This design was run with modified .lib files in place of the original ASAP7 PDK's. Gate delays, capacitances and power were changed (see the excerpt below), so these are not the results of the original ASAP7. The PDK's .lef, .gds and wire RC files are unchanged.

## src/rtl/moving_average_scheduler_types.sv

```systemverilog
// Shared definitions for the moving-average scheduler.
// Holds the default sample width and window length, the window, accumulator
// and per-channel state types, the sequencer state encoding and helpers that
// flatten the typed values into plain vectors for inspection.
package moving_average_scheduler_types;

    localparam int DEF_W    = 8;
    localparam int DEF_TAPS = 16;
    localparam int DEF_LT   = $clog2(DEF_TAPS);

    typedef logic signed [DEF_W-1:0]        sample_t;
    typedef sample_t                        window_t [DEF_TAPS];
    typedef logic signed [DEF_W+DEF_LT-1:0] acc_t;

    typedef struct packed {
        logic [DEF_LT-1:0] wptr;
        logic [DEF_LT:0]   fill;
        acc_t              sum;
    } chan_state_t;

    // Sequencer encoding: plain constants so the state register stays a
    // bare vector; the enum carries the same values for readable dumps.
    localparam logic [1:0] S_IDLE   = 2'd0;
    localparam logic [1:0] S_UPDATE = 2'd1;
    localparam logic [1:0] S_OUT    = 2'd2;

    typedef enum logic [1:0] {
        ST_IDLE   = S_IDLE,
        ST_UPDATE = S_UPDATE,
        ST_OUT    = S_OUT
    } state_e;

    function automatic logic [$bits(chan_state_t)-1:0] chan_state_to_lv(input chan_state_t s);
        return s;
    endfunction

    function automatic logic [1:0] state_to_lv(input state_e s);
        return s;
    endfunction

endpackage

```

## src/rtl/rr_arbiter.sv

```systemverilog
// Round-robin arbiter.
// i_req  : request vector, one bit per channel
// i_last : index of the most recently granted channel
// o_grant: one-hot grant (all zero when nothing requests); the search starts
//          at the channel after i_last and wraps around.
module rr_arbiter
    import moving_average_scheduler_types::*;
#(
    parameter int NCH = 4
) (
    input  logic [NCH-1:0]         i_req,
    input  logic [$clog2(NCH)-1:0] i_last,
    output logic [NCH-1:0]         o_grant
);

    localparam int CW = $clog2(NCH);

    logic [CW-1:0] w_idx;
    logic          w_found;

    always_comb begin
        o_grant = '0;
        w_found = 1'b0;
        w_idx   = '0;
        // NCH is a power of two, so CW-bit addition wraps the search for free;
        // k == NCH lands back on i_last itself as the lowest priority.
        for (int k = 1; k <= NCH; k++) begin
            w_idx = i_last + CW'(k);
            if (!w_found && i_req[w_idx]) begin
                o_grant[w_idx] = 1'b1;
                w_found        = 1'b1;
            end
        end
    end

endmodule

```

## src/rtl/moving_average_scheduler.sv

```systemverilog
// Shares one moving-average update datapath among NCH sample streams.
// in_valid/in_ready : per-channel sample handshake; in_ready is a one-hot grant
//                     and a sample moves on a clock edge where valid & ready.
// in_data           : channel i occupies bits [i*W +: W], signed
// clr               : per-channel clear pulse, latched until served in IDLE
// out_valid/out_ready: result handshake; outputs hold steady while valid & !ready
// out_ch/out_sum/out_avg/out_full: channel, window sum, floored average and
//                     window-full flag of the result
// busy              : sequencer active or a clear still pending
module moving_average_scheduler
    import moving_average_scheduler_types::*;
#(
    parameter int NCH  = 4,
    parameter int TAPS = DEF_TAPS,
    parameter int W    = DEF_W
) (
    input  logic                        clk,
    input  logic                        rst,
    input  logic [NCH-1:0]              in_valid,
    input  logic [NCH*W-1:0]            in_data,
    output logic [NCH-1:0]              in_ready,
    input  logic [NCH-1:0]              clr,
    output logic                        out_valid,
    input  logic                        out_ready,
    output logic [$clog2(NCH)-1:0]      out_ch,
    output logic [W+$clog2(TAPS)-1:0]   out_sum,
    output logic [W-1:0]                out_avg,
    output logic                        out_full,
    output logic                        busy
);

    localparam int CW = $clog2(NCH);
    localparam int LT = $clog2(TAPS);
    localparam int SW = W + LT;
    localparam logic [LT:0] FILL_MAX = (LT+1)'(TAPS);

    logic [1:0]             r_state;
    logic [NCH-1:0]         r_pend_clr;
    logic [CW-1:0]          r_last;
    logic [CW-1:0]          r_ch;
    logic signed [W-1:0]    r_x;
    logic [LT-1:0]          r_wptr [NCH];
    logic [LT:0]            r_fill [NCH];
    logic signed [SW-1:0]   r_sum  [NCH];
    logic signed [W-1:0]    r_win  [NCH][TAPS];
    logic                   r_out_valid;
    logic [CW-1:0]          r_out_ch;
    logic [SW-1:0]          r_out_sum;
    logic                   r_out_full;

    logic                   w_idle;
    logic                   w_clr_any;
    logic [NCH-1:0]         w_arb_grant;
    logic [NCH-1:0]         w_grant;
    logic [CW-1:0]          w_grant_idx;
    logic signed [W-1:0]    w_x;
    logic [NCH-1:0]         w_clr_sel;
    logic [NCH-1:0]         w_clr_done;
    logic [CW-1:0]          w_clr_idx;
    logic signed [W-1:0]    w_old;
    logic signed [SW:0]     w_new_sum;
    logic [LT:0]            w_new_fill;

    rr_arbiter #(.NCH(NCH)) u_arb (
        .i_req   (in_valid),
        .i_last  (r_last),
        .o_grant (w_arb_grant)
    );

    assign w_idle    = (r_state == S_IDLE);
    assign w_clr_any = |r_pend_clr;
    // Pending clears take the IDLE cycle ahead of any grant.
    assign w_grant   = (w_idle && !w_clr_any && !rst) ? w_arb_grant : '0;
    assign in_ready  = w_grant;

    // Lowest set bit of the pending-clear vector.
    assign w_clr_sel  = r_pend_clr & (~r_pend_clr + 1'b1);
    assign w_clr_done = w_idle ? w_clr_sel : '0;

    always_comb begin
        w_grant_idx = '0;
        w_x         = '0;
        w_clr_idx   = '0;
        for (int i = 0; i < NCH; i++) begin
            if (w_grant[i]) begin
                w_grant_idx = CW'(i);
                w_x         = in_data[i*W +: W];
            end
            if (w_clr_sel[i]) begin
                w_clr_idx = CW'(i);
            end
        end
    end

    // Until the window is full the evicted sample is an implicit zero.
    assign w_old      = (r_fill[r_ch] == FILL_MAX) ? r_win[r_ch][r_wptr[r_ch]] : '0;
    assign w_new_sum  = r_sum[r_ch] + r_x - w_old;
    assign w_new_fill = (r_fill[r_ch] == FILL_MAX) ? FILL_MAX : r_fill[r_ch] + 1'b1;

    always_ff @(posedge clk or posedge rst) begin
        if (rst) begin
            r_state     <= S_IDLE;
            r_pend_clr  <= '0;
            r_last      <= CW'(NCH - 1);
            r_ch        <= '0;
            r_x         <= '0;
            r_out_valid <= 1'b0;
            r_out_ch    <= '0;
            r_out_sum   <= '0;
            r_out_full  <= 1'b0;
            for (int i = 0; i < NCH; i++) begin
                r_wptr[i] <= '0;
                r_fill[i] <= '0;
                r_sum[i]  <= '0;
            end
        end else begin
            // New pulses merge with what is already pending.
            r_pend_clr <= (r_pend_clr & ~w_clr_done) | clr;
            case (r_state)
                S_IDLE: begin
                    if (w_clr_any) begin
                        r_wptr[w_clr_idx] <= '0;
                        r_fill[w_clr_idx] <= '0;
                        r_sum[w_clr_idx]  <= '0;
                    end else if (|w_grant) begin
                        r_ch    <= w_grant_idx;
                        r_x     <= w_x;
                        r_last  <= w_grant_idx;
                        r_state <= S_UPDATE;
                    end
                end
                S_UPDATE: begin
                    r_sum[r_ch]  <= w_new_sum[SW-1:0];
                    r_wptr[r_ch] <= r_wptr[r_ch] + 1'b1;
                    r_fill[r_ch] <= w_new_fill;
                    r_out_valid  <= 1'b1;
                    r_out_ch     <= r_ch;
                    r_out_sum    <= w_new_sum[SW-1:0];
                    r_out_full   <= (w_new_fill == FILL_MAX);
                    r_state      <= S_OUT;
                end
                S_OUT: begin
                    if (out_ready) begin
                        r_out_valid <= 1'b0;
                        r_state     <= S_IDLE;
                    end
                end
                default: r_state <= S_IDLE;
            endcase
        end
    end

    // Window memory carries no reset: fill = 0 marks its contents as unused.
    always_ff @(posedge clk) begin
        if (r_state == S_UPDATE) begin
            r_win[r_ch][r_wptr[r_ch]] <= r_x;
        end
    end

    assign out_valid = r_out_valid;
    assign out_ch    = r_out_ch;
    assign out_sum   = r_out_sum;
    // Top W bits of the sum are the arithmetic shift by log2(TAPS).
    assign out_avg   = r_out_sum[SW-1:LT];
    assign out_full  = r_out_full;
    assign busy      = !w_idle || w_clr_any;

endmodule

```

## config.mk

```make
export PLATFORM = asap7
export DESIGN_NAME = moving_average_scheduler
export DESIGN_NICKNAME = d
export VERILOG_FILES = /design/src/rtl/moving_average_scheduler_types.sv /design/src/rtl/rr_arbiter.sv /design/src/rtl/moving_average_scheduler.sv
export SDC_FILE = /design/constraint.sdc
export NUM_CORES = 1
export LEC_CHECK = 0
export BC_NLDM_LIB_FILES = /design/modified/asap7sc7p5t_AO_RVT_FF_nldm_211120.lib /design/modified/asap7sc7p5t_INVBUF_RVT_FF_nldm_220122.lib /design/modified/asap7sc7p5t_OA_RVT_FF_nldm_211120.lib /design/modified/asap7sc7p5t_SIMPLE_RVT_FF_nldm_211120.lib /design/modified/asap7sc7p5t_SEQ_RVT_FF_nldm_220123.lib
export BUFFER_PORTS_ARGS = -buffer_cell BUFx4_ASAP7_75t_R
export CORE_MARGIN = 1.2
export CORE_UTILIZATION = 25
export CORNER = BC
export DETAILED_ROUTE_END_ITERATION = 12
export GPL_TIMING_DRIVEN = 0
export SYNTH_ARGS = -nofsm -noshare
export SYNTH_HDL_FRONTEND = slang
export SYNTH_SLANG_ARGS = --single-unit
```

## constraint.sdc

```tcl
# times in ps, capacitances in fF
create_clock -name clk -period 790 [get_ports clk]
set_clock_uncertainty 15 [all_clocks]
set_input_delay 158 -clock clk [delete_from_list [all_inputs] [get_ports clk]]
set_output_delay 158 -clock clk [all_outputs]
set_load 10 [all_outputs]
```

## asap7_excerpts/config.mk

```make
# Some lines of asap7/config.mk
# The design's config.mk overrides what is set with ?=.
export DONT_USE_CELLS          = *x1p*_ASAP7* *xp*_ASAP7*
export DONT_USE_CELLS          += SDF* ICG*
export IO_PLACER_H             ?= M4
export IO_PLACER_V             ?= M5
export PLACE_DENSITY ?= 0.60
export MIN_ROUTING_LAYER       ?= M2
export MIN_CLK_ROUTING_LAYER   ?= M4
export MAX_ROUTING_LAYER       ?= M7
```

## asap7_excerpts/tech.lef

```lef
# Some lines of asap7/lef/asap7_tech_1x_201209.lef
LAYER M1
  TYPE ROUTING ;
  DIRECTION VERTICAL ;
  PITCH 0.036 ;
  WIDTH 0.018 ;
END M1
LAYER M2
  TYPE ROUTING ;
  DIRECTION HORIZONTAL ;
  WIDTH 0.018 ;
  PITCH 0.045 0.036 ;
END M2
LAYER M3
  TYPE ROUTING ;
  DIRECTION VERTICAL ;
  PITCH 0.036 ;
  WIDTH 0.018 ;
END M3
LAYER M4
  TYPE ROUTING ;
  DIRECTION HORIZONTAL ;
  PITCH 0.048 ;
  WIDTH 0.024 ;
END M4
LAYER M5
  TYPE ROUTING ;
  DIRECTION VERTICAL ;
  PITCH 0.048 ;
  WIDTH 0.024 ;
END M5
LAYER M6
  TYPE ROUTING ;
  DIRECTION HORIZONTAL ;
  PITCH 0.064 ;
  WIDTH 0.032 ;
END M6
LAYER M7
  TYPE ROUTING ;
  DIRECTION VERTICAL ;
  PITCH 0.064 ;
  WIDTH 0.032 ;
  TYPE ROUTING ;
  DIRECTION VERTICAL ;
END M7
# Some lines of asap7/lef/asap7sc7p5t_28_R_1x_220121a.lef
SITE asap7sc7p5t
  CLASS CORE ;
  SIZE 0.054 BY 0.270 ;
END asap7sc7p5t
```

## asap7_excerpts/setRC.tcl

```tcl
# Some lines of asap7/setRC.tcl
# kohm/um and fF/um, for estimates until the routed wires are extracted.
set_layer_rc -layer M2 -resistance 4.62311E-02 -capacitance 1.84542E-01
set_layer_rc -layer M3 -resistance 3.63251E-02 -capacitance 1.53955E-01
set_layer_rc -layer M4 -resistance 2.03083E-02 -capacitance 1.89434E-01
set_layer_rc -layer M5 -resistance 1.93005E-02 -capacitance 1.71593E-01
set_layer_rc -layer M6 -resistance 1.18619E-02 -capacitance 1.76146E-01
set_layer_rc -layer M7 -resistance 1.25311E-02 -capacitance 1.47030E-01
set_wire_rc -signal -resistance 3.23151E-02 -capacitance 1.73323E-01
set_wire_rc -clock -resistance 5.13971E-02 -capacitance 1.44549E-01
```

## asap7_excerpts/modified/cells.lib

```liberty
/* modified .lib (not the original values) */
/* An excerpt, not the whole library; the values are the modified ones that the flow read. It holds,
   for a selection of cell families, the type with the most instances after synthesis of run 1. It
   also covers part of the worst setup path after layout of run 1. Some of that path's arcs have
   their delay table, with only the index points near the path's slews and loads. Where several
   tables fit an arc's edges, the slowest sets its delay; tables that set no delay on this path are
   left out. The other tables are samples, cut to their first index points. All files have the units
   and conditions of the first. Everything else is left out. */
/* /design/modified/asap7sc7p5t_AO_RVT_FF_nldm_211120.lib (modified) */
library (asap7sc7p5t_AO_RVT_FF_nldm_211120) {
  delay_model : table_lookup;
  capacitive_load_unit (1,ff);
  leakage_power_unit : "1pW";
  time_unit : "1ps";
  voltage_unit : "1V";
  nom_voltage : 0.77;
  lu_table_template (delay_template_7x7_x1) {
    variable_1 : input_net_transition;
    variable_2 : total_output_net_capacitance;
  }
  cell (AO211x2_ASAP7_75t_R) {
    area : 0.23328;
    pin (Y) {
      direction : output;
      function : "(A1 * A2) + (B) + (C)";
      timing () {
        related_pin : "B";
        timing_sense : positive_unate;
        timing_type : combinational;
        when : "(A1 * !A2 * !C)";
        cell_fall (delay_template_7x7_x1) {
          index_1 ("5, 10");
          index_2 ("5.76, 11.52");
          values ( \
            "22.6099, 29.5655", \
            "23.7016, 30.6652" \
          );
        }
      }
    }
    pin (A1) {
      direction : input;
      capacitance : 0.879155;
    }
    pin (A2) {
      direction : input;
      capacitance : 0.833082;
    }
    pin (B) {
      direction : input;
      capacitance : 0.79533;
    }
    pin (C) {
      direction : input;
      capacitance : 0.830777;
    }
  }
  cell (AO21x1_ASAP7_75t_R) {
    area : 0.08748;
    leakage_power () {
      value : 80.3748;
    }
    pin (Y) {
      direction : output;
      function : "(A1 * A2) + (B)";
    }
    pin (A1) {
      direction : input;
      capacitance : 0.545607;
    }
    pin (A2) {
      direction : input;
      capacitance : 0.558072;
    }
    pin (B) {
      direction : input;
      capacitance : 0.558327;
    }
  }
}
/* /design/modified/asap7sc7p5t_INVBUF_RVT_FF_nldm_220122.lib (modified) */
library (asap7sc7p5t_INVBUF_RVT_FF_nldm_211120) {
  lu_table_template (delay_template_7x7_x1) {
    variable_1 : input_net_transition;
    variable_2 : total_output_net_capacitance;
  }
  cell (BUFx12f_ASAP7_75t_R) {
    area : 0.26244;
    pin (Y) {
      direction : output;
      function : "A";
      timing () {
        related_pin : "A";
        timing_sense : positive_unate;
        timing_type : combinational;
        cell_fall (delay_template_7x7_x1) {
          index_1 ("20, 40");
          index_2 ("11.52, 23.04");
          values ( \
            "25.1456, 29.1337", \
            "31.153, 35.2731" \
          );
        }
      }
    }
    pin (A) {
      direction : input;
      capacitance : 1.82122;
    }
  }
  cell (BUFx2_ASAP7_75t_R) {
    area : 0.0729;
    leakage_power () {
      value : 66.1037;
    }
    pin (Y) {
      direction : output;
      function : "A";
    }
    pin (A) {
      direction : input;
      capacitance : 0.403929;
    }
  }
  cell (INVx1_ASAP7_75t_R) {
    area : 0.04374;
    leakage_power () {
      value : 52.1859;
    }
    pin (Y) {
      direction : output;
      function : "!A";
      timing () {
        related_pin : "A";
        timing_sense : negative_unate;
        timing_type : combinational;
        cell_fall (delay_template_7x7_x1) {
          index_1 ("40, 80");
          index_2 ("0.72, 1.44, 2.88");
          values ( \
            "12.3433, 17.182, 24.6765", \
            "15.3201, 21.813, 31.7077" \
          );
        }
      }
    }
    pin (A) {
      direction : input;
      capacitance : 0.64953;
    }
  }
}
/* /design/modified/asap7sc7p5t_OA_RVT_FF_nldm_211120.lib (modified) */
library (asap7sc7p5t_OA_RVT_FF_nldm_211120) {
  lu_table_template (delay_template_7x7_x1) {
    variable_1 : input_net_transition;
    variable_2 : total_output_net_capacitance;
  }
  power_lut_template (power_template_7x7_x1) {
    variable_1 : input_transition_time;
    variable_2 : total_output_net_capacitance;
  }
  cell (OA21x2_ASAP7_75t_R) {
    area : 0.10206;
    leakage_power () {
      value : 147.991;
    }
    pin (Y) {
      direction : output;
      function : "(A1 * B) + (A2 * B)";
      internal_power () {
        related_pin : "B";
        when : "(!A1 * A2)";
        rise_power (power_template_7x7_x1) {
          index_1 ("5, 10, 20");
          index_2 ("1.44, 2.88");
          values ( \
            "0.192357, 0.201259", \
            "0.18713, 0.195441", \
            "0.182917, 0.188864" \
          );
        }
      }
    }
    pin (A1) {
      direction : input;
      capacitance : 0.51942;
    }
    pin (A2) {
      direction : input;
      capacitance : 0.544732;
    }
    pin (B) {
      direction : input;
      capacitance : 0.53451;
    }
  }
  cell (OAI21x1_ASAP7_75t_R) {
    area : 0.11664;
    pin (Y) {
      direction : output;
      function : "(!A1 * !A2) + (!B)";
      timing () {
        related_pin : "A1";
        timing_sense : negative_unate;
        timing_type : combinational;
        cell_rise (delay_template_7x7_x1) {
          index_1 ("5, 10, 20");
          index_2 ("1.44, 2.88, 5.76");
          values ( \
            "11.7342, 16.2938, 25.3301", \
            "13.5489, 18.1225, 27.122", \
            "17.1886, 22.0877, 31.1607" \
          );
        }
      }
    }
    pin (A1) {
      direction : input;
      capacitance : 1.04094;
    }
    pin (A2) {
      direction : input;
      capacitance : 0.906293;
    }
    pin (B) {
      direction : input;
      capacitance : 1.15827;
    }
  }
}
/* /design/modified/asap7sc7p5t_SIMPLE_RVT_FF_nldm_211120.lib (modified) */
library (asap7sc7p5t_SIMPLE_RVT_FF_nldm_250407) {
  lu_table_template (delay_template_7x7) {
    variable_1 : input_net_transition;
    variable_2 : total_output_net_capacitance;
  }
  power_lut_template (power_template_7x7) {
    variable_1 : input_transition_time;
    variable_2 : total_output_net_capacitance;
  }
  cell (AND2x2_ASAP7_75t_R) {
    area : 0.08748;
    pin (Y) {
      direction : output;
      function : "(A * B)";
      timing () {
        related_pin : "A";
        timing_sense : positive_unate;
        timing_type : combinational;
        cell_fall (delay_template_7x7) {
          index_1 ("20, 40");
          index_2 ("1.44, 2.88, 5.76");
          values ( \
            "20.8065, 23.1768, 27.2129", \
            "26.3357, 28.8105, 32.9345" \
          );
        }
      }
    }
    pin (A) {
      direction : input;
      capacitance : 0.407179;
    }
    pin (B) {
      direction : input;
      capacitance : 0.415448;
    }
  }
  cell (AND3x1_ASAP7_75t_R) {
    area : 0.08748;
    cell_leakage_power : 95.4338;
    leakage_power () {
      value : 95.4338;
    }
    pin (Y) {
      direction : output;
      function : "(A * B * C)";
    }
    pin (A) {
      direction : input;
      capacitance : 0.470392;
    }
    pin (B) {
      direction : input;
      capacitance : 0.440962;
    }
    pin (C) {
      direction : input;
      capacitance : 0.4647;
    }
  }
  cell (FAx1_ASAP7_75t_R) {
    area : 0.20412;
    cell_leakage_power : 119.253;
    leakage_power () {
      value : 119.253;
    }
    pin (CON) {
      direction : output;
      function : "(!A * !B) + (!A * !CI) + (!B * !CI)";
    }
    pin (SN) {
      direction : output;
      function : "(A * B * !CI) + (A * !B * CI) + (!A * B * CI) + (!A * !B * !CI)";
    }
    pin (A) {
      direction : input;
      capacitance : 1.69592;
    }
    pin (B) {
      direction : input;
      capacitance : 1.86084;
    }
    pin (CI) {
      direction : input;
      capacitance : 1.37057;
    }
  }
  cell (MAJx2_ASAP7_75t_R) {
    area : 0.13122;
    pin (Y) {
      direction : output;
      function : "(A * B) + (A * C) + (B * C)";
      timing () {
        related_pin : "C";
        timing_sense : positive_unate;
        timing_type : combinational;
        when : "(A * !B)";
        cell_rise (delay_template_7x7) {
          index_1 ("10, 20, 40, 80");
          index_2 ("1.44, 2.88");
          values ( \
            "23.3581, 26.6691", \
            "25.8198, 29.1355", \
            "29.5611, 32.9426", \
            "34.8305, 38.3258" \
          );
        }
      }
    }
    pin (A) {
      direction : input;
      capacitance : 0.547874;
    }
    pin (B) {
      direction : input;
      capacitance : 1.03808;
    }
    pin (C) {
      direction : input;
      capacitance : 0.89396;
    }
  }
  cell (NAND2x1_ASAP7_75t_R) {
    area : 0.08748;
    cell_leakage_power : 111.725;
    leakage_power () {
      value : 111.725;
    }
    pin (Y) {
      direction : output;
      function : "(!A) + (!B)";
      timing () {
        related_pin : "A";
        timing_sense : negative_unate;
        timing_type : combinational;
        cell_rise (delay_template_7x7) {
          index_1 ("5, 10");
          index_2 ("0.72, 1.44");
          values ( \
            "13.1834, 16.5872", \
            "15.9698, 19.3939" \
          );
        }
      }
      internal_power () {
        related_pin : "B";
        rise_power (power_template_7x7) {
          index_1 ("5, 10, 20");
          index_2 ("0.72, 1.44");
          values ( \
            "0.176115, 0.19255", \
            "0.160627, 0.174886", \
            "0.155152, 0.163682" \
          );
        }
      }
    }
    pin (A) {
      direction : input;
      capacitance : 1.00345;
    }
    pin (B) {
      direction : input;
      capacitance : 1.00491;
    }
  }
  cell (NOR2x1_ASAP7_75t_R) {
    area : 0.08748;
    cell_leakage_power : 70.1855;
    leakage_power () {
      value : 70.1855;
    }
    pin (Y) {
      direction : output;
      function : "(!A * !B)";
      timing () {
        related_pin : "A";
        timing_sense : negative_unate;
        timing_type : combinational;
        cell_rise (delay_template_7x7) {
          index_1 ("10, 20, 40");
          index_2 ("1.44, 2.88");
          values ( \
            "15.0037, 20.6012", \
            "17.9356, 24.1553", \
            "21.9237, 29.3649" \
          );
        }
      }
    }
    pin (A) {
      direction : input;
      capacitance : 0.784397;
    }
    pin (B) {
      direction : input;
      capacitance : 0.795017;
    }
  }
  cell (OR3x1_ASAP7_75t_R) {
    area : 0.08748;
    cell_leakage_power : 76.447;
    leakage_power () {
      value : 76.447;
    }
    pin (Y) {
      direction : output;
      function : "(A) + (B) + (C)";
      timing () {
        related_pin : "A";
        timing_sense : positive_unate;
        timing_type : combinational;
        cell_fall (delay_template_7x7) {
          index_1 ("40, 80");
          index_2 ("0.72, 1.44");
          values ( \
            "30.2478, 33.2566", \
            "37.7977, 40.8674" \
          );
        }
      }
    }
    pin (A) {
      direction : input;
      capacitance : 0.601399;
    }
    pin (B) {
      direction : input;
      capacitance : 0.564132;
    }
    pin (C) {
      direction : input;
      capacitance : 0.594567;
    }
  }
  cell (TIEHIx1_ASAP7_75t_R) {
    area : 0.04374;
    cell_leakage_power : 0.821604;
    leakage_power () {
      value : 0.821604;
    }
    pin (H) {
      direction : output;
      function : "1";
    }
  }
  cell (XNOR2x2_ASAP7_75t_R) {
    area : 0.16038;
    cell_leakage_power : 157.452;
    leakage_power () {
      value : 157.452;
    }
    pin (Y) {
      direction : output;
      function : "(A * B) + (!A * !B)";
      timing () {
        related_pin : "B";
        timing_sense : negative_unate;
        timing_type : combinational;
        when : "!A";
        cell_fall (delay_template_7x7) {
          index_1 ("10, 20, 40");
          index_2 ("2.88, 5.76, 11.52");
          values ( \
            "48.478, 55.7462, 68.3831", \
            "51.7468, 59.0314, 71.6842", \
            "56.2255, 63.4475, 76.0894" \
          );
        }
      }
    }
    pin (A) {
      direction : input;
      capacitance : 0.76839;
    }
    pin (B) {
      direction : input;
      capacitance : 0.720181;
    }
  }
}
/* /design/modified/asap7sc7p5t_SEQ_RVT_FF_nldm_220123.lib (modified) */
library (asap7sc7p5t_SEQ_RVT_FF_nldm_220123) {
  lu_table_template (delay_template_7x7) {
    variable_1 : input_net_transition;
    variable_2 : total_output_net_capacitance;
  }
  power_lut_template (passive_power_template_7x1) {
    variable_1 : input_transition_time;
  }
  cell (DFFASRHQNx1_ASAP7_75t_R) {
    area : 0.37908;
    pin (QN) {
      direction : output;
      function : "IQN";
      timing () {
        related_pin : "CLK";
        timing_sense : non_unate;
        timing_type : rising_edge;
        cell_fall (delay_template_7x7) {
          index_1 ("10, 20, 40");
          index_2 ("2.88, 5.76, 11.52");
          values ( \
            "47.3286, 56.7664, 71.9909", \
            "50.0771, 59.5154, 74.7373", \
            "54.132, 63.5779, 78.8091" \
          );
        }
      }
    }
    pin (CLK) {
      direction : input;
      capacitance : 0.337112;
    }
    pin (D) {
      direction : input;
      capacitance : 0.417697;
    }
    pin (RESETN) {
      direction : input;
      capacitance : 0.537949;
    }
    pin (SETN) {
      direction : input;
      capacitance : 0.780188;
    }
    ff (IQN,IQNN) {
      clear : "!SETN";
      clocked_on : "CLK";
      next_state : "!D";
      preset : "!RESETN";
    }
  }
  cell (DFFHQNx1_ASAP7_75t_R) {
    area : 0.2916;
    leakage_power () {
      value : 170.289;
    }
    pin (QN) {
      direction : output;
      function : "IQN";
    }
    pin (CLK) {
      direction : input;
      capacitance : 0.349747;
      internal_power () {
        when : "(!D * !QN)";
        fall_power (passive_power_template_7x1) {
          index_1 ("5, 10");
          values ( \
            "0.562052, 0.557515" \
          );
        }
      }
    }
    pin (D) {
      direction : input;
      capacitance : 0.416305;
    }
    ff (IQN,IQNN) {
      clocked_on : "CLK";
      next_state : "!D";
    }
  }
}
```

Results with the modified .lib:
## The excerpt's cells in the synthesized netlist of run 1

Cells by type:

| library cell | number | total area (um^2) |
|---|---|---|
| NAND2x1 | 563 | 49.251 |
| DFFHQNx1 | 512 | 149.299 |
| OA21x2 | 432 | 44.090 |
| INVx1 | 315 | 13.778 |
| BUFx2 | 240 | 17.496 |
| AO21x1 | 210 | 18.371 |
| OR3x1 | 153 | 13.384 |
| AND3x1 | 120 | 10.498 |
| DFFASRHQNx1 | 118 | 44.731 |
| AND2x2 | 52 | 4.549 |
| OAI21x1 | 44 | 5.132 |
| NOR2x1 | 37 | 3.237 |
| XNOR2x2 | 19 | 3.047 |
| FAx1 | 12 | 2.449 |
| MAJx2 | 10 | 1.312 |
| AO211x2 | 6 | 1.400 |
| BUFx12f | 4 | 1.050 |
| TIEHIx1 | 1 | 0.044 |
| other types (30) | 723 | 84.345 |
| total | 3571 | 467.464 |

## Worst setup path after layout of run 1, arc by arc

Loads are pin plus wire capacitance. Wire resistance can move a delay away from a plain table lookup.

| start of the path | value |
|---|---|
| path type | register -> register |
| launch clock arrival | 88.3 ps |

Arc by arc:

| library cell | pins | edges | input wire delay (ps) | input slew (ps) | fanout | load (fF) | cell delay (ps) |
|---|---|---|---|---|---|---|---|
| DFFASRHQNx1 | CLK -> QN | rise -> fall | 0.0 | 15.3 | 1 | 4.05 | 51.9 |
| BUFx12f | A -> Y | fall -> fall | 1.7 | 34.5 | 9 | 11.60 | 29.1 |
| AND2x2 | B -> Y | fall -> fall | 1.2 | 14.6 | 2 | 1.86 | 18.5 |
| AO211x2 | B -> Y | fall -> fall | 0.1 | 9.0 | 5 | 7.77 | 24.5 |
| BUFx2 | A -> Y | fall -> fall | 3.0 | 26.7 | 10 | 8.72 | 39.1 |
| AND2x2 | A -> Y | fall -> fall | 1.9 | 35.9 | 7 | 5.34 | 30.8 |
| BUFx2 | A -> Y | fall -> fall | 0.8 | 19.2 | 10 | 10.91 | 39.4 |
| BUFx2 | A -> Y | fall -> fall | 3.4 | 44.5 | 10 | 13.31 | 49.7 |
| OR3x1 | A -> Y | fall -> fall | 6.0 | 56.6 | 1 | 0.56 | 32.7 |
| AND3x1 | C -> Y | fall -> fall | 0.0 | 10.0 | 1 | 2.93 | 19.2 |
| OR3x1 | C -> Y | fall -> fall | 1.0 | 19.4 | 1 | 0.56 | 24.7 |
| AND3x1 | B -> Y | fall -> fall | 0.0 | 9.2 | 1 | 1.09 | 13.9 |
| OAI21x1 | A1 -> Y | fall -> rise | 0.0 | 8.8 | 1 | 4.82 | 23.1 |
| FAx1 | B -> CON | rise -> fall | 1.9 | 43.3 | 3 | 2.37 | 37.9 |
| FAx1 | CON -> SN | fall -> rise | 0.0 | 52.3 | 3 | 2.42 | 36.4 |
| INVx1 | A -> Y | rise -> fall | 0.2 | 78.4 | 3 | 2.64 | 29.7 |
| AO22x1 | B2 -> Y | fall -> fall | 0.1 | 39.1 | 1 | 0.52 | 24.5 |
| AO221x1 | C -> Y | fall -> fall | 0.0 | 7.5 | 2 | 1.73 | 23.9 |
| OA211x2 | B -> Y | fall -> fall | 0.2 | 13.6 | 1 | 0.90 | 33.5 |
| NOR2x1 | A -> Y | fall -> rise | 0.1 | 11.9 | 2 | 1.97 | 17.6 |
| MAJx2 | C -> Y | rise -> rise | 0.2 | 23.4 | 1 | 1.29 | 26.0 |
| MAJx2 | C -> Y | rise -> rise | 0.2 | 13.4 | 1 | 0.78 | 22.7 |
| XNOR2x2 | B -> Y | rise -> fall | 0.1 | 11.5 | 5 | 5.48 | 55.1 |
| OAI22x1 | B1 -> Y | fall -> rise | 0.9 | 33.0 | 1 | 0.52 | 16.7 |

| end of the path | value |
|---|---|
| data arrival time | 831.7 ps |
| required time | 842.9 ps |
| path slack | 11.2 ps |

Results with the modified .lib:
==> PnR_summary.wiki, run 1 <==
{| class="wikitable"
! Metric !! Value
|-
| Status || completed
|-
| GR Util All Layers || 9.064%
|-
| Vias in the first global route || 30040
|-
| Max_slew headroom || 41.30%
|-
| Endpoint type of the worst setup path || flip-flop
|-
| Fraction of the yosys area taken by sequential cells || 41.51%
|-
| Die area || 0.002083 mm^2
|-
| Wire length per cell || 3.909 um
|-
| Number of placement rows || 159
|-
| Register bit count reported by yosys || 630
|-
| Pin count of the biggest net entering global routing || 54
|-
| Sum of M4 wire segment lengths after detailed routing || 2073 um
|-
| Proportion of power drawn by the clock network || 55.7%
|-
| Achievable Freq || 1284 MHz
|-
| Part of the power in registers || 39.4%
|-
| Instance count along the most critical hold path || 1
|-
| Ratio of cells with drive above 1 in the final layout || 35.31%
|-
| Startpoint Class || flip-flop
|-
| Top FF cell, synth || DFFHQNx1
|-
| Commonest cells post-synth || NAND2x1 (563), DFFHQNx1 (512), OA21x2 (432)
|-
| Startpoint of the lowest-slack register-to-register path || r_ch[0]
|-
| Detailed Place HPWL || 12050 um
|-
| Ranking of synthesized cells by area || DFFHQNx1 (32%), NAND2x1 (11%), DFFASRHQNx1 (9.6%)
|-
| Top cell type by total area after synthesis || DFFHQNx1
|-
| Total cell area at the placement stage || 491.9 um^2
|-
| Pint || 1.725 mW
|-
| Hold worst-path end || r_win[1][49]
|-
| Endpoints failing setup || 0
|-
| Worst setup path class || reg -> reg
|-
| Remaining DRCs || 0
|-
| Register clock-pin slew on the reported worst setup and hold paths || 15 ps
|-
| Iteration-0 DRC count of the detailed router || 834
|-
| Worst flop-to-flop path endpoint || r_sum[34]
|-
| Depth of the worst register-to-register path || 22
|-
| Top cell type's share of synthesized area || 31.94%
|-
| Drt first pass iters || 4
|-
| Total net switching power || 0.4327 mW
|-
| Clock sink total || 630
|-
| Global-route wire length before repair || 22150 um
|-
| Weighted congestion at the end of routability-driven global placement || 0.6438
|-
| Total count of hold-check failures in the final report || 0
|-
| Final worst path period need || 778.8 ps
|-
| Die height || 45.64 um
|-
| Top-count cell post-synth || NAND2x1
|-
| Post-synthesis cell count || 3571
|-
| Synthesis Warnings || 1
|-
| Worst-skew pair later-pin latency || 91 ps
|-
| Clock buffer count from CTS || 39
|-
| RSZ-0062 raised after global routing || false
|-
| H-Tree Depth || 2
|-
| Diode insertion count for antenna repair || 0
|-
| TritonCTS clock tree || built
|-
| Worst endpoint data arrival time || 832 ps
|-
| Worst supply voltage drop on vdd || 0.002811 V
|-
| Actual slew at the worst max-slew pin || 187.8 ps
|-
| Final layout net count || 3856
|-
| Post-route M2 wirelength || 5938 um
|-
| Leakage power summed over all cells || 429.8 nW
|-
| Via Count || 37380
|-
| Number of pins with negative max-slew slack in the final report || 0
|-
| M3 Routed Length || 7997 um
|-
| Worst-path maximum fanout || 10
|-
| Mean area per synthesized cell || 0.1309 um^2
|-
| Synth-to-layout area growth || 10.04%
|-
| Type of the worst min-delay path || reg -> reg
|-
| Vias per cell || 8.843
|-
| Design area || 514.4 um^2
|-
| Number of nets still failing antenna checks after routing || 0
|-
| Post-Route WL || 16520 um
|-
| Max_cap viols || 0
|-
| Mapped cell area || 467.5 um^2
|-
| Start point of the worst hold path || r_win[1][49]
|-
| Final Core Density || 27.77%
|-
| Hold-fix buffers at CTS || 0
|-
| Proportion of total power due to net switching || 20.04%
|-
| Initial standard-cell utilization of the core || 25.24%
|-
| Leftover overflow at the end of global routing || 0
|-
| Root buf cell || BUFx16f
|-
| Power Dens Cells || 4196 mW/mm^2
|-
| Relative contribution of combinational cells to total power || 4.9%
|-
| Final period util || 98.58%
|-
| Die W || 45.64 um
|-
| Num ports || 72
|-
| Fill count || 8046
|-
| Core area || 0.001852 mm^2
|-
| Reg-to-reg slack, setup || 11 ps
|-
| Number of buffers between clock root and the deepest sink || 3
|-
| Share of async-settable or async-resettable flops after synthesis || 18.73%
|-
| CP Data Required Time || 843 ps
|-
| Buffers added on ports || 69
|-
| Library cells used by synthesis || 48
|}
==> through the flow <==
step / instances / total power, mW / setup slack, ps / setup TNS (ps) / hold slack [ps]
final: 4227 / 2.159 / 11.21 / 0 / 17.97
after global routing: 4227 / 2.188 / 0.6862 / 0 / 19.29
after CTS: 4223 / 2.152 / 0.1458 / 0 / 18.19
after detailed placement: 4157 / 0.9825 / -14.36 / -125.2 / 17.80
after global placement: 4155 / 0.9809 / -58.62 / -346.2 / 17.57
after floorplan: 3688 / 0.9486 / 96.17 / 0 / 16.76
==> routing by layer <==
layer | GRT usage, % | vias to the layer above | share of wire (%)
M5 | 1.722 | 10 | 3.1
M3 | 18.74 | 3140 | 48
M7 | 0 | - | 0
M4 | 3.040 | 348 | 13
M6 | 0 | 0 | 0.042
M1 | - | 12450 | -
M2 | 20.47 | 21440 | 36
==> final cells by class <==
class                      instances  area, um^2  share of cell area [%]
buffer                           328       27.88                   5.419
clock buffer                      60       19.55                   3.801
clock inverter                     9       1.458                  0.2834
inverter                         316       13.89                   2.701
multi-input combinational       2290       232.5                   45.20
sequential                       630       194.0                   37.72
tap                              398       11.61                   2.256
tie                              118       5.161                   1.003
timing repair buffer              78       8.296                   1.613
==> worst max path at each step <==
stage	to	start	slack, ps	cells after the start
5_1_grt	r_sum[35]	r_ch[1]	0.7	23
3_5_place_dp	r_sum[11]	r_ch[0]	-14	24
6_report	r_sum[34]	r_ch[0]	11	22
4_1_cts	r_sum[23]	r_ch[0]	0.1	25
2_1_floorplan	in_ready[3]	rst	96	4
3_3_place_gp	in_ready[3]	rst	-59	6
==> cells in the final DEF, fill, tap and decap left out, drive strengths merged, types with 22 or more instances in the layout <==
| cell type | n |
|---|---|
| AND2 | 54 |
| AND3 | 120 |
| AO21 | 211 |
| AOI21 | 117 |
| BUF | 466 |
| DFFASRHQN | 118 |
| DFFHQN | 512 |
| INV | 322 |
| NAND2 | 569 |
| NOR2 | 37 |
| OA21 | 432 |
| OA211 | 264 |
| OAI21 | 44 |
| OAI22 | 68 |
| OR2 | 59 |
| OR3 | 154 |
| OR4 | 22 |
| TIEHI | 118 |
==> state kept, by name, indices dropped and copies added (netlist names) <==
register	cells
out_ch	2
out_full	1
out_sum	12
out_valid	1
r_ch	2
r_fill	20
r_last	2
r_pend_clr	4
r_state	2
r_sum	48
r_win	512
r_wptr	16
r_x	8
==> critical path: stages, from the launching register on <==
cell and delay, ps:
DFFASRHQNx1 52, BUFx12f 29, AND2x2 19, AO211x2 24
BUFx2 39, AND2x2 31, BUFx2 39, BUFx2 50
OR3x1 33, AND3x1 19, OR3x1 25, AND3x1 14
OAI21x1 23, FAx1 74, INVx1 30, AO22x1 24
AO221x1 24, OA211x2 33, NOR2x1 18, MAJx2 26
MAJx2 23, XNOR2x2 55, OAI22x1 17
==> kinds of logic after synthesis <==
kind of cell | Yosys count | share of synthesized area [%]
compound gates | 1202 | 28.24
xor+xnor | 26 | 0.8983
fa+ha+maj | 22 | 0.8047
buf+inv | 650 | 8.755
flops | 630 | 41.51
other cells | 1 | 0.009357
simple gates | 1040 | 19.78
==> power by group through the flow <==
| stage | clock (mW) | combinational [mW] | sequential [mW] |
|---|---|---|---|
| 2_1_floorplan | 0 | 0.0674 | 0.881 |
| 3_3_place_gp | 0 | 0.0992 | 0.882 |
| 3_5_place_dp | 0 | 0.101 | 0.882 |
| 4_1_cts | 1.20 | 0.101 | 0.852 |
| 5_1_grt | 1.23 | 0.107 | 0.850 |
| 6_report | 1.20 | 0.105 | 0.851 |
==> repair_timing <==
item	in CTS	in global routing
endpoints found under the setup margin	15	16
setup buffers	0	7
hold endpoints to repair	0	0
resized for setup	18	42
pin swaps	0	7
Note: power is estimated with default switching activity, not from simulation.
==> run 2: changes to the inputs <==
--- a/config.mk
+++ b/config.mk
@@ -12,2 +12,3 @@
 export CORNER = BC
+export CTS_CLUSTER_SIZE = 16
 export DETAILED_ROUTE_END_ITERATION = 12
--- a/constraint.sdc
+++ b/constraint.sdc
@@ -5,2 +5,2 @@
 set_output_delay 158 -clock clk [all_outputs]
-set_load 10 [all_outputs]
+set_load 2 [all_outputs]
Results with the modified .lib:
==> PnR_summary.wiki, run 2 (same netlist as run 1, synthesis figures left out) <==
{| class="wikitable"
! Metric !! Value
|-
| M3 Routed Length || 8036 um (was 7997 um)
|-
| Total power consumption of the routed design || 2.194 mW (was 2.159 mW)
|-
| Total count of hold-check failures in the final report || 0 (unchanged)
|-
| Buffering stage count on the worst path with inverters included || 7 (was 5)
|-
| Die height || 45.64 um (unchanged)
|-
| Max_slew headroom || 43.28% (was 41.30%)
|-
| Die area || 0.002083 mm^2 (unchanged)
|-
| Num ports || 72 (unchanged)
|-
| Synth-to-layout area growth || 10.11% (was 10.04%)
|-
| Number of flip-flops under the largest register name || 512 (unchanged)
|-
| Register area || 194.0 um^2 (unchanged)
|-
| Final layout net count || 3863 (was 3856)
|-
| Worst slack, placed || -14.36 ps (unchanged)
|-
| Sum of M4 wire segment lengths after detailed routing || 2139 um (was 2073 um)
|-
| Register clock-pin slew on the reported worst setup and hold paths || 14 ps (was 15 ps)
|-
| CP Data Required Time || 847 ps (was 843 ps)
|-
| Type of the worst min-delay path || reg -> reg (unchanged)
|-
| Number of placement rows || 159 (unchanged)
|-
| Actual slew at the worst max-slew pin || 181.5 ps (was 187.8 ps)
|-
| Iteration-0 DRC count of the detailed router || 913 (was 834)
|-
| Worst-path maximum fanout || 10 (unchanged)
|-
| Fill count || 8017 (was 8046)
|-
| Post-Route WL || 16560 um (was 16520 um)
|-
| Achievable Freq || 1268 MHz (was 1284 MHz)
|-
| Ratio of cells with drive above 1 in the final layout || 35.16% (was 35.31%)
|-
| Worst endpoint data arrival time || 846 ps (was 832 ps)
|-
| Buffers added on ports || 69 (unchanged)
|-
| Post-route M2 wirelength || 5884 um (was 5938 um)
|-
| Wire length per cell || 3.925 um (was 3.909 um)
|-
| Core area || 0.001852 mm^2 (unchanged)
|-
| Final period util || 99.84% (was 98.58%)
|-
| Number of nets still failing antenna checks after routing || 0 (unchanged)
|-
| Clock sink total || 630 (unchanged)
|-
| Endpoint type of the worst setup path || flip-flop (unchanged)
|-
| Remaining DRCs || 0 (unchanged)
|-
| Hold-fix buffers at CTS || 0 (unchanged)
|-
| Worst setup path class || reg -> reg (unchanged)
|-
| H-Tree Depth || 2 (unchanged)
|-
| Area used by multi-input combinational logic || 232.5 um^2 (about the same)
|-
| Leakage power summed over all cells || 430.3 nW (was 429.8 nW)
|-
| Slowest Stage Delay on Critical Path || 77 ps (was 74 ps)
|-
| Drt first pass iters || 4 (unchanged)
|-
| Via Count || 37360 (was 37380)
|-
| Max_cap viols || 0 (unchanged)
|-
| Endpoints failing setup || 0 (unchanged)
|-
| Number of buffers between clock root and the deepest sink || 3 (unchanged)
|-
| Leftover overflow at the end of global routing || 0 (unchanged)
|-
| Dominant delay contributor by cell family on the critical path || buffers and inverters (unchanged)
|-
| Startpoint Class || flip-flop (unchanged)
|-
| Pin count of the biggest net entering global routing || 54 (unchanged)
|-
| Worst path cell trace || INVx1 > BUFx3 > BUFx2 > BUFx3 > BUFx2 > BUFx3 > OA211x2 > OR3x1 > AO21x1 > AO32x1 > OAI21x1 > FAx1 > INVx1 > AO22x1 > AO221x1 > OA211x2 > NOR2x1 > MAJx2 > MAJx2 > XNOR2x2 > OAI22x1 (was BUFx12f > AND2x2 > AO211x2 > BUFx2 > AND2x2 > BUFx2 > BUFx2 > OR3x1 > AND3x1 > OR3x1 > AND3x1 > OAI21x1 > FAx1 > INVx1 > AO22x1 > AO221x1 > OA211x2 > NOR2x1 > MAJx2 > MAJx2 > XNOR2x2 > OAI22x1)
|-
| Die W || 45.64 um (unchanged)
|-
| Vias per cell || 8.854 (was 8.843)
|-
| Power Dens Cells || 4263 mW/mm^2 (was 4196 mW/mm^2)
|-
| Weighted congestion at the end of routability-driven global placement || 0.6438 (unchanged)
|-
| TritonCTS clock tree || built (unchanged)
|-
| Commonest cells after routing, fill and taps aside || NAND2x1 (563), DFFHQNx1 (512), OA21x2 (432) (was NAND2x1 (562), DFFHQNx1 (512), OA21x2 (432))
|-
| Crit-path slowest cell || FAx1 (unchanged)
|-
| Initial standard-cell utilization of the core || 25.24% (unchanged)
|-
| Final worst path period need || 788.7 ps (was 778.8 ps)
|-
| Detailed Place HPWL || 12050 um (unchanged)
|-
| Vias in the first global route || 30080 (was 30040)
|-
| Diode insertion count for antenna repair || 0 (unchanged)
|-
| Number of pins with negative max-slew slack in the final report || 0 (unchanged)
|-
| Worst hold slack || 18.14 ps (was 17.97 ps)
|-
| Worst supply voltage drop on vdd || 0.002033 V (was 0.002811 V)
|-
| Clock buffer count from CTS || 45 (was 39)
|-
| Status || completed (unchanged)
|-
| Commonest non-fill, non-tap cell in the layout || NAND2x1 (unchanged)
|-
| GR Util All Layers || 9.077% (was 9.064%)
|-
| Global-route wire length before repair || 22160 um (was 22150 um)
|-
| Most Frequent Cell on Critical Path || BUFx3 (was BUFx2)
|-
| Worst-skew pair later-pin latency || 91 ps (about the same)
|-
| Worst Setup Slack, final || 1.292 ps (was 11.21 ps)
|-
| Root buf cell || BUFx16f (unchanged)
|}
## run 2: report_power, final
part / switching (mW) / leakage (nW) / internal, mW
clock: 0.362 / 16.5 / 0.878
combinational: 0.0617 / 320 / 0.0397
sequential: 0.00157 / 93.8 / 0.851
## run 2: layer usage
metal,vias to the layer above,share of wire (%),track usage (%)
M5,14,2.9,1.732
M3,3166,49,18.74
M4,400,13,3.116
M1,12450,-,-
M2,21340,36,20.47
M7,-,0,0
M6,0,0.078,0
## run 2: final cells by class
cell class / count / area share [%]
multi-input cells: 2290 / 45.16
clock buffers: 58 / 3.971
well taps: 398 / 2.255
flip-flops and latches: 630 / 37.69
tie cells: 118 / 1.003
inverters: 316 / 2.699
plain buffers: 328 / 5.441
clock inverters: 3 / 0.1473
repair buffers: 79 / 1.629
## run 2: repair_timing
item                                   in CTS  in global routing
resized for setup                          19                 44
setup buffers                               0                  8
setup endpoints to repair                  15                 16
gates cloned                                0                  0
endpoints found under the hold margin       0                  0
pin swaps                                   0                  7
## run 2: final timing paths
path | to | slack (ps) | start | depth (start not counted)
worst max-delay path | r_sum[34] | 1 | r_ch[1] | 21
worst min-delay path | r_win[1][48] | 18 | r_win[1][48] | 1
worst max register to register | r_sum[34] | 1 | r_ch[1] | 21
worst min register to register | r_win[1][48] | 18 | r_win[1][48] | 1
max in group asynchronous | r_fill[15] | 572 | rst | 4
min in group asynchronous | r_x[6] | 79 | rst | 2
## run 2: per-stage QoR
stage,util (%),instances,setup TNS [ps],area [um^2]
4_1_cts,27.71,4215,0,513.3
3_3_place_gp,26.52,4155,-308.4,491.2
2_1_floorplan,-,3688,0,472.6
3_5_place_dp,26.56,4157,-125.2,491.9
6_report,27.79,4220,0,514.7
5_1_grt,27.79,4220,-5.608,514.7
